### src/rtl/ov5640_pkg.sv
// Shared definitions for the OV5640 power-up configuration sequencer.
package ov5640_pkg;

    typedef enum logic [3:0] {
        PWR_WAIT,
        RD_IDH,
        WT_IDH,
        RD_IDL,
        WT_IDL,
        ID_CHK,
        FETCH,
        LATCH,
        WR,
        WT_WR,
        NEXT,
        DONE,
        ERR
    } cfg_state_t;

    localparam logic [15:0] OV5640_SRST_ADDR = 16'h3008;
    localparam logic [15:0] ID_H_ADDR        = 16'h300A;
    localparam logic [15:0] ID_L_ADDR        = 16'h300B;

endpackage

### src/rtl/cfg_dly_cnt.sv
// Loadable down-counter that parks at zero; done is high while the count is zero.
module cfg_dly_cnt #(
    parameter int           W    = 32,
    parameter logic [W-1:0] INIT = '0
) (
    input  logic         i_sysclk,
    input  logic         i_sysrst_n,
    input  logic         load,
    input  logic [W-1:0] load_val,
    input  logic         en,
    output logic         done
);

    logic [W-1:0] cnt;

    always_ff @(posedge i_sysclk or negedge i_sysrst_n) begin
        if (!i_sysrst_n)
            cnt <= INIT;
        else if (load)
            cnt <= load_val;
        else if (en && cnt != '0)
            cnt <= cnt - 1'b1;
    end

    assign done = (cnt == '0);

endmodule

### src/rtl/ov5640_cfg_seq.sv
// OV5640 power-up sequencer: power-on wait, chip-ID check, then writes the external
// config table through iic_control with per-transaction NACK retry.
module ov5640_cfg_seq #(
    parameter logic [7:0]  DEV_ID    = 8'h78,
    parameter int          REG_NUM   = 252,
    parameter int          PWR_DLY   = 1_000_000,
    parameter logic [31:0] SRST_DLY  = 32'd250_000,
    parameter int          RETRY_MAX = 3,
    parameter logic [15:0] CHIP_ID   = 16'h5640
) (
    input  logic        i_sysclk,
    input  logic        i_sysrst_n,
    input  logic        i_reinit,
    output logic [7:0]  rom_addr,
    input  logic [23:0] rom_data,
    output logic        wrreg_req,
    output logic        rdreg_req,
    output logic [15:0] addr,
    output logic        addr_mode,
    output logic [7:0]  wr_data,
    output logic [7:0]  device_id,
    output logic [31:0] dly_cnt_max,
    input  logic [7:0]  rd_data,
    input  logic        rw_done,
    input  logic        ack,
    output logic        init_done,
    output logic        init_err,
    output logic [7:0]  err_idx
);
    import ov5640_pkg::*;

    localparam int          RW        = (RETRY_MAX > 0) ? $clog2(RETRY_MAX + 1) : 1;
    localparam logic [RW-1:0] RETRY_LIM = RW'(RETRY_MAX);
    localparam logic [7:0]  LAST_IDX  = 8'(REG_NUM - 1);
    localparam logic [31:0] PWR_LOAD  = 32'(PWR_DLY - 1);

    cfg_state_t    state, nxt;
    logic [7:0]    idx;
    logic [RW-1:0] retry;
    logic [7:0]    idh, idl;
    logic          busy;
    logic          dly_done;

    // Counter is held loaded outside PWR_WAIT so every entry to PWR_WAIT starts a full wait.
    cfg_dly_cnt #(
        .W    (32),
        .INIT (PWR_LOAD)
    ) u_pwr_dly (
        .i_sysclk   (i_sysclk),
        .i_sysrst_n (i_sysrst_n),
        .load       (i_reinit || state != PWR_WAIT),
        .load_val   (PWR_LOAD),
        .en         (state == PWR_WAIT),
        .done       (dly_done)
    );

    assign rdreg_req = (state == RD_IDH) || (state == RD_IDL);
    assign wrreg_req = (state == WR);
    assign init_done = (state == DONE);
    assign init_err  = (state == ERR);
    assign rom_addr  = idx;
    assign addr_mode = 1'b1;
    assign device_id = DEV_ID;

    always_comb begin
        nxt = state;
        if (i_reinit) begin
            nxt = PWR_WAIT;
        end else begin
            case (state)
                // busy keeps a transfer abandoned by i_reinit from overlapping the next request
                PWR_WAIT: if (dly_done && !busy) nxt = RD_IDH;
                RD_IDH:   nxt = WT_IDH;
                WT_IDH:   if (rw_done) nxt = !ack ? RD_IDL : (retry == RETRY_LIM) ? ERR : RD_IDH;
                RD_IDL:   nxt = WT_IDL;
                WT_IDL:   if (rw_done) nxt = !ack ? ID_CHK : (retry == RETRY_LIM) ? ERR : RD_IDL;
                ID_CHK:   nxt = ({idh, idl} == CHIP_ID) ? FETCH : ERR;
                FETCH:    nxt = LATCH;
                LATCH:    nxt = WR;
                WR:       nxt = WT_WR;
                WT_WR:    if (rw_done) nxt = !ack ? NEXT : (retry == RETRY_LIM) ? ERR : WR;
                NEXT:     nxt = (idx == LAST_IDX) ? DONE : FETCH;
                DONE:     nxt = DONE;
                ERR:      nxt = ERR;
                default:  nxt = PWR_WAIT;
            endcase
        end
    end

    always_ff @(posedge i_sysclk or negedge i_sysrst_n) begin
        if (!i_sysrst_n) begin
            state       <= PWR_WAIT;
            idx         <= '0;
            retry       <= '0;
            idh         <= '0;
            idl         <= '0;
            busy        <= 1'b0;
            addr        <= '0;
            wr_data     <= '0;
            dly_cnt_max <= '0;
            err_idx     <= '0;
        end else begin
            state <= nxt;
            if (rdreg_req || wrreg_req)
                busy <= 1'b1;
            else if (rw_done)
                busy <= 1'b0;

            if (i_reinit) begin
                idx   <= '0;
                retry <= '0;
            end else begin
                case (state)
                    WT_IDH, WT_IDL, WT_WR: begin
                        if (rw_done) begin
                            if (!ack) begin
                                retry <= '0;
                                if (state == WT_IDH) idh <= rd_data;
                                if (state == WT_IDL) idl <= rd_data;
                            end else if (retry != RETRY_LIM) begin
                                retry <= retry + 1'b1;
                            end else begin
                                err_idx <= (state == WT_WR) ? idx : 8'hFF;
                            end
                        end
                    end
                    ID_CHK: if ({idh, idl} != CHIP_ID) err_idx <= 8'hFF;
                    LATCH: begin
                        addr        <= rom_data[23:8];
                        wr_data     <= rom_data[7:0];
                        dly_cnt_max <= (rom_data[23:8] == OV5640_SRST_ADDR && rom_data[7]) ? SRST_DLY : '0;
                    end
                    NEXT: begin
                        retry <= '0;
                        if (idx != LAST_IDX) idx <= idx + 1'b1;
                    end
                    default: ;
                endcase
            end

            // ID read address is set up on entry so it is already valid in the request cycle
            if (nxt == RD_IDH) begin
                addr        <= ID_H_ADDR;
                dly_cnt_max <= '0;
            end
            if (nxt == RD_IDL)
                addr <= ID_L_ADDR;
        end
    end

endmodule

### config.mk
export PLATFORM = ihp-sg13g2
export DESIGN_NAME = ov5640_cfg_seq
export DESIGN_NICKNAME = d
export VERILOG_FILES = /design/src/rtl/ov5640_pkg.sv /design/src/rtl/cfg_dly_cnt.sv /design/src/rtl/ov5640_cfg_seq.sv
export SDC_FILE = /design/constraint.sdc
export NUM_CORES = 1
export LEC_CHECK = 0
export ABC_AREA = 1
export BUFFER_PORTS_ARGS = -buffer_cell sg13g2_buf_2
export CAP_MARGIN = 30
export CORE_AREA = 20 20 169 172
export CTS_BUF_LIST = sg13g2_buf_4
export CTS_CLUSTER_DIAMETER = 80
export DETAILED_ROUTE_END_ITERATION = 10
export DIE_AREA = 0 0 189 192
export GPL_TIMING_DRIVEN = 0
export PLACE_DENSITY = 0.6
export SYNTH_ARGS = -nofsm -noshare
export SYNTH_HDL_FRONTEND = slang
export SYNTH_SLANG_ARGS = --single-unit
### constraint.sdc
create_clock -name i_sysclk -period 3.9 [get_ports i_sysclk]
set_input_delay 0.39 -clock i_sysclk [delete_from_list [all_inputs] [get_ports i_sysclk]]
set_output_delay 0.39 -clock i_sysclk [all_outputs]
set_load 0.01 [all_outputs]
==> results.toml, run 1 <==
[run_status]
status = "finished, violations left"
violations = "fanout limit"

[drt]
firstDrtPassIters = 4
via_per_inst = 5.523
wl_metal4_um = 325
top_layer_used = "Metal4"
wire_per_inst_um = 23.42
postRouteAntennaNets = 0
wl_metal3_um = 7867
route.detailed.drc = 0
num_vias = 4137
wl_um = 17540
drt_iter0_markers = 185
wl_metal2_um = 9350

[cts]
clock-root-buffer = "buf_4"
post-cts-setup-buffers = 0
cts_resized = 0
path_clk_slew_ns = 0.05
cts_made_buffers = 17
cts_tree = "done"
clock_latency_ns = 0.29
cts_buffer_depth = 2
cts.sinks = 96
ctsHoldBuffers = 0
cts_htree_levels = 4

[floorplan]
row_count = 39
die_h_um = 192
start_util = 0.3980
n_tap_cell = 0
design.core.area_um2 = 21940
dieArea_um2 = 36290
boundaryPins = 122
die_width_um = 189

[yosys]
synthTopCellsByCount = "nand2_1, dfrbpq_1, inv_1"
syn-instance-count = 584
synth-seq-area-share = 0.5387
synthFlopType = "dfrbpq_1"
ys_ff_latch = 96
netlist.area_leader.share = 0.5387
syn_area_per_cell_um2 = 14.95
synth.most_common_cell = "nand2_1"
netlist_top_cells_area = "dfrbpq_1, nand2_1, o21ai_1"
yosysTopAreaCell = "dfrbpq_1"
synth_area_um2 = 8731
yosys_warnings = 1
synth_cell_types = 29

[min_path]
hold_depth = 3
worstHoldStart = "rom_data[14]"
hold_path.class = "primary input to flip-flop"

[worst_setup_path]
critPathLaunch = "u_pwr_dly.cnt[0]"
crit_type = "flip-flop to flip-flop"
r2r_start = "u_pwr_dly.cnt[0]"
worst-path-max-fanout = 8
cp.required_ns = 4.07
r2r_cells = 12
cp-endpoint = "addr[4]"
critPathCaptureType = "flip-flop"
startpoint_type = "flip-flop"
crit_arrival_ns = 1.99
r2r-end = "addr[4]"
ff2ff_setup_slack_ns = 2.08

[timing]
grt_setup_unrepaired = "false"
period_needed_ns = 1.821
slew_viol_final = 0
fin_skew_ns = 0.006294
fmax_mhz = 549.2
hold_viol = 0
drv_fanout = 1
relSlewSlack = 0.8145
layout_setup_ws_ns = 2.079
fin_tns_setup_ns = 0
tightest_slew_ns = 0.4651
timing.final.crit_share = 0.4668
setup_violations = 0

[grt]
grt_pass1_wl_um = 27520
grt_remaining_overflow = 0
antenna_found_initial = 0
grt_usage = 0.06561
grt_max_degree = 17
grt_pass1_vias = 4316

[final_layout]
diodes = 0
final_net_count = 788
area_delta_synth_final_pct = 16.92
post-route-util = 0.4653
finalInstanceArea_um2 = 10210
drive_above_1_share = 0.1722

[power]
finalPower_mw = 1.791
power_density_nw_per_um2 = 175.5
ir_worst_vdd_uv = 1325
leakage_nw = 765.5

[place]
routabilityCongestion = 0.5626
dp_hpwl_um = 14170
portBuffers = 86
dp_slack_ns = 2.066
place_area_um2 = 9961

[run]
drv_cap = 0
critical path, stage by stage (launching register included):
cell      delay (ns)
dfrbpq_1        0.22
nand3_1         0.15
nor2_2          0.12
nand4_1         0.11
buf_4           0.12
nor3_2          0.17
nand4_1         0.23
nand2_2         0.08
nand2_2         0.13
inv_2           0.07
buf_8           0.08
buf_1           0.17
a21oi_1         0.07
registers in the layout (all words and copies together) (netlist names), 4 cells and up:
name,cells
idh,8
wr_data,8
err_idx,8
state,4
u_pwr_dly.cnt,32
addr,16
rom_addr,8
idl,8
per-stage QoR:
step | hold slack [ns] | std cells
final | 0.2805 | 749
after CTS | 0.2593 | 749
after global placement | 0.2672 | 702
after detailed placement | 0.2714 | 732
after global routing | 0.2428 | 749
after floorplan | 0.2541 | 616
report_power, final:
group	internal [mW]	switching, mW
Clock	0.159	0.211
Combinational	0.0304	0.0507
Sequential	1.33	0.00558
how the worst min path moves through the flow:
stage / to
3_3_place_gp: u_pwr_dly.cnt[31]
2_1_floorplan: u_pwr_dly.cnt[31]
5_1_grt: addr[6]
4_1_cts: addr[6]
3_5_place_dp: u_pwr_dly.cnt[31]
6_report: addr[6]
per-layer routing:
layer | vias to the layer above | global-route usage
Metal3 | 58 | 0.1067
Metal2 | 1847 | 0.1624
Metal4 | 0 | 0
Metal1 | 2232 | -
Metal5 | - | 0
kinds of logic after synthesis:
family,share of synthesized area
AND/OR/NAND/NOR,0.2253
buffers and inverters,0.09975
AO/OA/AOI/OAI,0.1135
flip-flops,0.5387
multiplexers,0.01455
XOR/XNOR,0.006650
other,0.001663
area by class of cell:
class	count	area, um^2
fill	1362	11730
sequential	96	4703
multi-input combinational	357	3143
timing repair buffer	116	997.9
buffer	56	464.5
inverter	73	406.4
tie	34	246.8
clock buffer	17	246.8
cells in the final DEF, fill, tap and decap left out, drive strengths merged, types with 6 or more instances in the layout:
cell,netlist,routed
nand3,13,13
o21ai,53,53
nor3,25,25
nor4,9,9
nand4,8,8
nand2,105,105
nor2,64,64
mux2,7,7
tielo,1,29
nand2b,6,6
a21oi,46,46
inv,73,73
dfrbpq,96,96
nor2b,7,7
buf,56,189
(Power assumes the default switching activity.)
==> run 2: changes to the inputs <==
==> constraint.sdc (replaced) <==
create_clock -name i_sysclk -period 1.8 [get_ports i_sysclk]
set_input_delay 0.18 -clock i_sysclk [delete_from_list [all_inputs] [get_ports i_sysclk]]
set_output_delay 0.18 -clock i_sysclk [all_outputs]
set_load 0.01 [all_outputs]
==> run 2 against run 1 <==
  * Worst setup slack lost 1.9 ns
  * Largest power group unchanged
  * Power increased by 120%
  * Sequential share of layout area decreased by 0.91 points
  * Utilization rose by 0.98 points
  * Wire length grew 1.8%
  * Critical path depth increased by 3
  * Sequential cell count is the same
  * Final area increased by 2.1%
  * First-iteration DRC count rose by 12%
  * Clock power up 120%
  * The flow still finishes with violations (fanout limit)
  * Global-route usage grew 0.054 points
  * Critical path type unchanged
==> results.toml, run 2 (same netlist as run 1, synthesis figures left out) <==
[run_status]
status = "finished, violations left"
violations = "fanout limit"

[floorplan]
row_count = 39
die_width_um = 189
die_h_um = 192
design.core.area_um2 = 21940
start_util = 0.3980
dieArea_um2 = 36290
n_tap_cell = 0
boundaryPins = 122

[power]
switching_share = 0.1495
power_frac_comb = 0.046
power.switching_mw = 0.5810
clockPowerShare = 0.207
pwr-share-seq = 0.747
power_density_nw_per_um2 = 372.8
intPower_mw = 3.304
ir_worst_vdd_uv = 2477
leakage_nw = 752.9

[grt]
grt_pass1_vias = 4352
grt_pass1_wl_um = 27760
grt_max_degree = 17
grt_usage = 0.06615
antenna_found_initial = 0
grt_remaining_overflow = 0

[final_layout]
diodes = 0
final_net_count = 811
area_delta_synth_final_pct = 19.37
drive_above_1_share = 0.1813
reg_top3 = "u_pwr_dly.cnt (32), addr (16)"
post-route-util = 0.4751
largest_register_ffs = 32
final_cell_mix = "buf_1, nand2_1, dfrbpq_1, buf_2, inv_1"
fill_cells = 1361
final_common_cell = "buf_1"
top_register = "u_pwr_dly.cnt"

[worst_setup_path]
startpoint_type = "flip-flop"
r2r-end = "state[0]"
critPathCaptureType = "flip-flop"
r2r_cells = 15
crit_type = "flip-flop to flip-flop"
r2r_start = "u_pwr_dly.cnt[0]"
crit_arrival_ns = 1.84
cpPeakStageDelay_ns = 0.20
path_delay_family = "buffers and inverters"
cp.depth = 15
cp_common_cell = "buf_1"
cp.required_ns = 1.97
critPathLaunch = "u_pwr_dly.cnt[0]"
cp_slowest_cell = "dfrbpq_2"
worst-path-max-fanout = 3
crit_chain = "nand3_1 > nor2_2 > nand4_1 > buf_4 > nor3_2 > nand4_1 > buf_2 > buf_1 > buf_1 > buf_1 > buf_1 > buf_1 > buf_1 > buf_1 > a21oi_2"
crit_buf_inv = 9
cp-endpoint = "state[0]"
ff2ff_setup_slack_ns = 0.13

[drt]
wl_metal3_um = 7932
via_per_inst = 5.462
postRouteAntennaNets = 0
num_vias = 4217
wl_metal4_um = 317
drt_iter0_markers = 208
wl_metal2_um = 9609
wire_per_inst_um = 23.13
wl_um = 17860
route.detailed.drc = 0
firstDrtPassIters = 4

[timing]
period_needed_ns = 1.666
hold_viol = 0
fin_skew_ns = 0.007472
fin_tns_setup_ns = 0
timing.final.crit_share = 0.9256
setup_violations = 0
relSlewSlack = 0.7996
fmax_mhz = 600.2
tightest_slew_ns = 0.5025
drv_fanout = 1
slew_viol_final = 0

[cts]
cts_buffer_depth = 2
clock-root-buffer = "buf_4"
path_clk_slew_ns = 0.05
cts_made_buffers = 17
cts_htree_levels = 4
cts.sinks = 96
clock_latency_ns = 0.29
cts_tree = "done"

[place]
dp_hpwl_um = 14170
routabilityCongestion = 0.5626
portBuffers = 86

[run]
drv_cap = 0

[min_path]
hold_path.class = "primary input to flip-flop"
-- run 2: cell types whose count changed in the layout (fill, tap and decap cells not counted), sizes merged --
cell / previous run / this run
buf: 189 / 212
-- run 2: worst min-delay path, cell delays in order --
cell	delay, ns
buf_2	0.06
nand2_1	0.04
a21oi_1	0.05
-- run 2: final cells by class --
| class | instances | area, um^2 | share of cell area |
|---|---|---|---|
| tie cells | 34 | 246.8 | 0.02368 |
| inverters | 73 | 410.1 | 0.03935 |
| flip-flops and latches | 96 | 4707 | 0.4516 |
| clock buffers | 17 | 246.8 | 0.02368 |
| plain buffers | 56 | 464.5 | 0.04457 |
| repair buffers | 139 | 1170 | 0.1123 |
| multi-input cells | 357 | 3177 | 0.3048 |
-- run 2: power groups by stage --
stage                     registers [mW]  clock network [mW]  logic [mW]
after CTS                           2.90               0.831       0.172
after global placement              2.95                   0       0.160
final                               2.90               0.805       0.178
after detailed placement            2.94                   0       0.171
after floorplan                     2.95                   0      0.0688
after global routing                2.90               0.904       0.201
-- run 2: what timing repair did --
item	in CTS	in global routing
resized for setup	1	10
gates cloned	0	0
hold buffers	0	0
pin swaps	2	6
setup endpoints to repair	10	31
setup buffers	10	14
-- run 2: layer usage --
layer / vias up / track usage / part of all wire
Metal2: 1883 / 0.1647 / 0.54
Metal5: - / 0 / 0
Metal4: 0 / 0 / 0.018
Metal1: 2279 / - / -
Metal3: 55 / 0.1069 / 0.44
-- run 2: metrics by stage --
stage          cells  setup slack [ns]  hold slack, ns  area [um^2]  total power, mW
2_1_floorplan    616            0.4840          0.2541         8963            3.015
3_3_place_gp     702            0.1427          0.2672         9743            3.106
3_5_place_dp     732          -0.03446          0.2714         9961            3.114
4_1_cts          759          0.009777         0.04930        10280            3.904
5_1_grt          772         -0.007618         0.03275        10420            4.004
6_report         772            0.1340         0.06757        10420            3.885
-- run 2: worst min-delay path by stage --
stage	slack (ns)	cells after the start	end	start
after CTS	0.05	3	addr[6]	rom_data[14]
after global placement	0.27	2	u_pwr_dly.cnt[31]	u_pwr_dly.cnt[31]
after floorplan	0.25	2	u_pwr_dly.cnt[31]	u_pwr_dly.cnt[31]
after global routing	0.03	3	addr[6]	rom_data[14]
after detailed placement	0.27	2	u_pwr_dly.cnt[31]	u_pwr_dly.cnt[31]
final	0.07	3	addr[6]	rom_data[14]
==> run 3: changes to the inputs <==
--- a/config.mk
+++ b/config.mk
@@ -14,6 +14,7 @@
 export DETAILED_ROUTE_END_ITERATION = 10
 export DIE_AREA = 0 0 189 192
 export GPL_TIMING_DRIVEN = 0
+export HOLD_SLACK_MARGIN = 0.1
 export PLACE_DENSITY = 0.6
 export SYNTH_ARGS = -nofsm -noshare
 export SYNTH_HDL_FRONTEND = slang
==> run 3 against run 2 <==
  * The flow still finishes with violations (fanout limit)
  * Critical path depth up 1
  * Clock-buffer cell count did not move
  * Non-clock buffer count increased by 32
  * Global-route usage grew 0.21 points
  * Sequential power barely moved
  * Register-to-register slack worse by 0.05 ns
  * Fmax down 3.1%
  * First-iteration DRC count grew 26%
  * Clock skew fell by 0.00074 ns
  * Critical endpoint unchanged
  * Largest cell class unchanged
==> results.toml, run 3 (same netlist as run 1, synthesis figures left out) <==
[run_status]
status = "finished, violations left"
violations = "fanout limit"

[final_layout]
instances_no_fill = 804
area_delta_synth_final_pct = 25.00
largest_register_ffs = 32
final_cell_mix = "buf_1, nand2_1, dfrbpq_1, buf_2, inv_1"
finalInstanceArea_um2 = 10910
final_net_count = 843
diodes = 0
top_register = "u_pwr_dly.cnt"
fill_cells = 1315
reg_top3 = "u_pwr_dly.cnt (32), addr (16)"
final_common_cell = "buf_1"
drive_above_1_share = 0.1716

[worst_setup_path]
crit_arrival_ns = 1.89
crit_chain = "nand3_1 > nor2_2 > nand4_1 > buf_4 > nor3_2 > nand4_1 > buf_2 > buf_1 > buf_1 > buf_1 > buf_1 > buf_1 > buf_1 > buf_1 > buf_1 > a21oi_1"
startpoint_type = "flip-flop"
worst-path-max-fanout = 3
cp_common_cell = "buf_1"
cpPeakStageDelay_ns = 0.20
cp_slowest_cell = "dfrbpq_2"
critPathCaptureType = "flip-flop"
crit_type = "flip-flop to flip-flop"
cp.required_ns = 1.97

[power]
ir_worst_vdd_uv = 2565
leakage_nw = 737.2
power_density_nw_per_um2 = 359.7

[grt]
antenna_found_initial = 0
grt_max_degree = 17
grt_pass1_wl_um = 28720
grt_usage = 0.06825
grt_remaining_overflow = 0
grt_pass1_vias = 4485

[timing]
fin_skew_ns = 0.006733
fin_tns_setup_ns = 0
fmax_mhz = 581.9
drv_fanout = 1
tightest_slew_ns = 0.4984
setup_violations = 0
relSlewSlack = 0.8012
period_needed_ns = 1.719
timing.final.crit_share = 0.9547
slew_viol_final = 0
hold_viol = 0

[cts]
clock-root-buffer = "buf_4"
path_clk_slew_ns = 0.05
cts_tree = "done"
cts_htree_levels = 4
cts.sinks = 96
cts_buffer_depth = 2
cts_made_buffers = 17
clock_latency_ns = 0.29

[drt]
wl_um = 18410
route.detailed.drc = 0
via_per_inst = 5.437
drt_iter0_markers = 262
num_vias = 4371
firstDrtPassIters = 4
wire_per_inst_um = 22.89
postRouteAntennaNets = 0

[min_path]
hold_path.class = "primary input to flip-flop"

[floorplan]
die_width_um = 189
start_util = 0.3980
dieArea_um2 = 36290
die_h_um = 192
boundaryPins = 122
design.core.area_um2 = 21940
n_tap_cell = 0
row_count = 39

[run]
drv_cap = 0

[place]
portBuffers = 86
place_area_um2 = 9961
dp_cells = 732
dp_hpwl_um = 14170
routabilityCongestion = 0.5626
## run 3: cell count changes in the layout (fill, tap and decap cells not counted), sizes merged
cell	before	now
buf	212	214
dlygate4sd3	0	30
## run 3: where the power goes
part           switching [mW]  internal, mW
combinational           0.117         0.102
sequential             0.0114          2.89
clock                   0.458         0.345
total                   0.587          3.34
## run 3: through the flow
| stage | hold WS (ns) | setup slack (ns) | util | power (mW) |
|---|---|---|---|---|
| 2_1_floorplan | 0.2541 | 0.4840 | - | 3.015 |
| 3_3_place_gp | 0.2672 | 0.1427 | 0.4442 | 3.106 |
| 3_5_place_dp | 0.2714 | -0.03446 | 0.4541 | 3.114 |
| 4_1_cts | 0.1375 | 0.009777 | 0.4912 | 3.944 |
| 5_1_grt | 0.1473 | -0.01607 | 0.4975 | 4.046 |
| 6_report | 0.1487 | 0.08146 | 0.4975 | 3.926 |
## run 3: what timing repair did
| action | 4_1_cts | 5_1_grt |
|---|---|---|
| setup buffers | 10 | 15 |
| resized for setup | 1 | 8 |
| pin swaps | 2 | 6 |
| gates cloned | 0 | 0 |
| hold buffers | 30 | 0 |
| setup endpoints to repair | 10 | 31 |
| endpoints found under the hold margin | 38 | 0 |
## run 3: critical path, delay by kind of cell (launching register included)
family / cells / cell delay (ns)
simple gates: 5 / 0.59
buf+inv: 10 / 0.74
compound gates: 1 / 0.06
flops: 1 / 0.20
## run 3: final timing paths
| path | startpoint | endpoint | slack (ns) | cells after the start |
|---|---|---|---|---|
| max | u_pwr_dly.cnt[0] | state[0] | 0.08 | 16 |
| min | rom_data[8] | addr[0] | 0.15 | 5 |
| max reg2reg | u_pwr_dly.cnt[0] | state[0] | 0.08 | 16 |
| min reg2reg | u_pwr_dly.cnt[31] | u_pwr_dly.cnt[31] | 0.29 | 2 |
| max in group asynchronous | i_sysrst_n | u_pwr_dly.cnt[7] | 0.96 | 4 |
| min in group asynchronous | i_sysrst_n | idh[0] | 0.31 | 2 |
## run 3: routing by layer
metal | up-vias | share of wire | GRT usage | wire length (um)
Metal5 | - | 0 | 0 | 0
Metal4 | 0 | 0.022 | 0 | 405
Metal3 | 80 | 0.44 | 0.1094 | 8109
Metal2 | 1950 | 0.54 | 0.1711 | 9889
Metal1 | 2341 | - | - | -
## run 3: layout make-up
class / count / area, um^2 / share of cell area
Sequential cell: 96 / 4707 / 0.4313
Clock buffer: 17 / 246.8 / 0.02261
Timing Repair Buffer: 171 / 1675 / 0.1534
Inverter: 73 / 410.1 / 0.03757
Tie cell: 34 / 246.8 / 0.02261
Buffer: 56 / 464.5 / 0.04256
Multi-Input combinational cell: 357 / 3164 / 0.2899
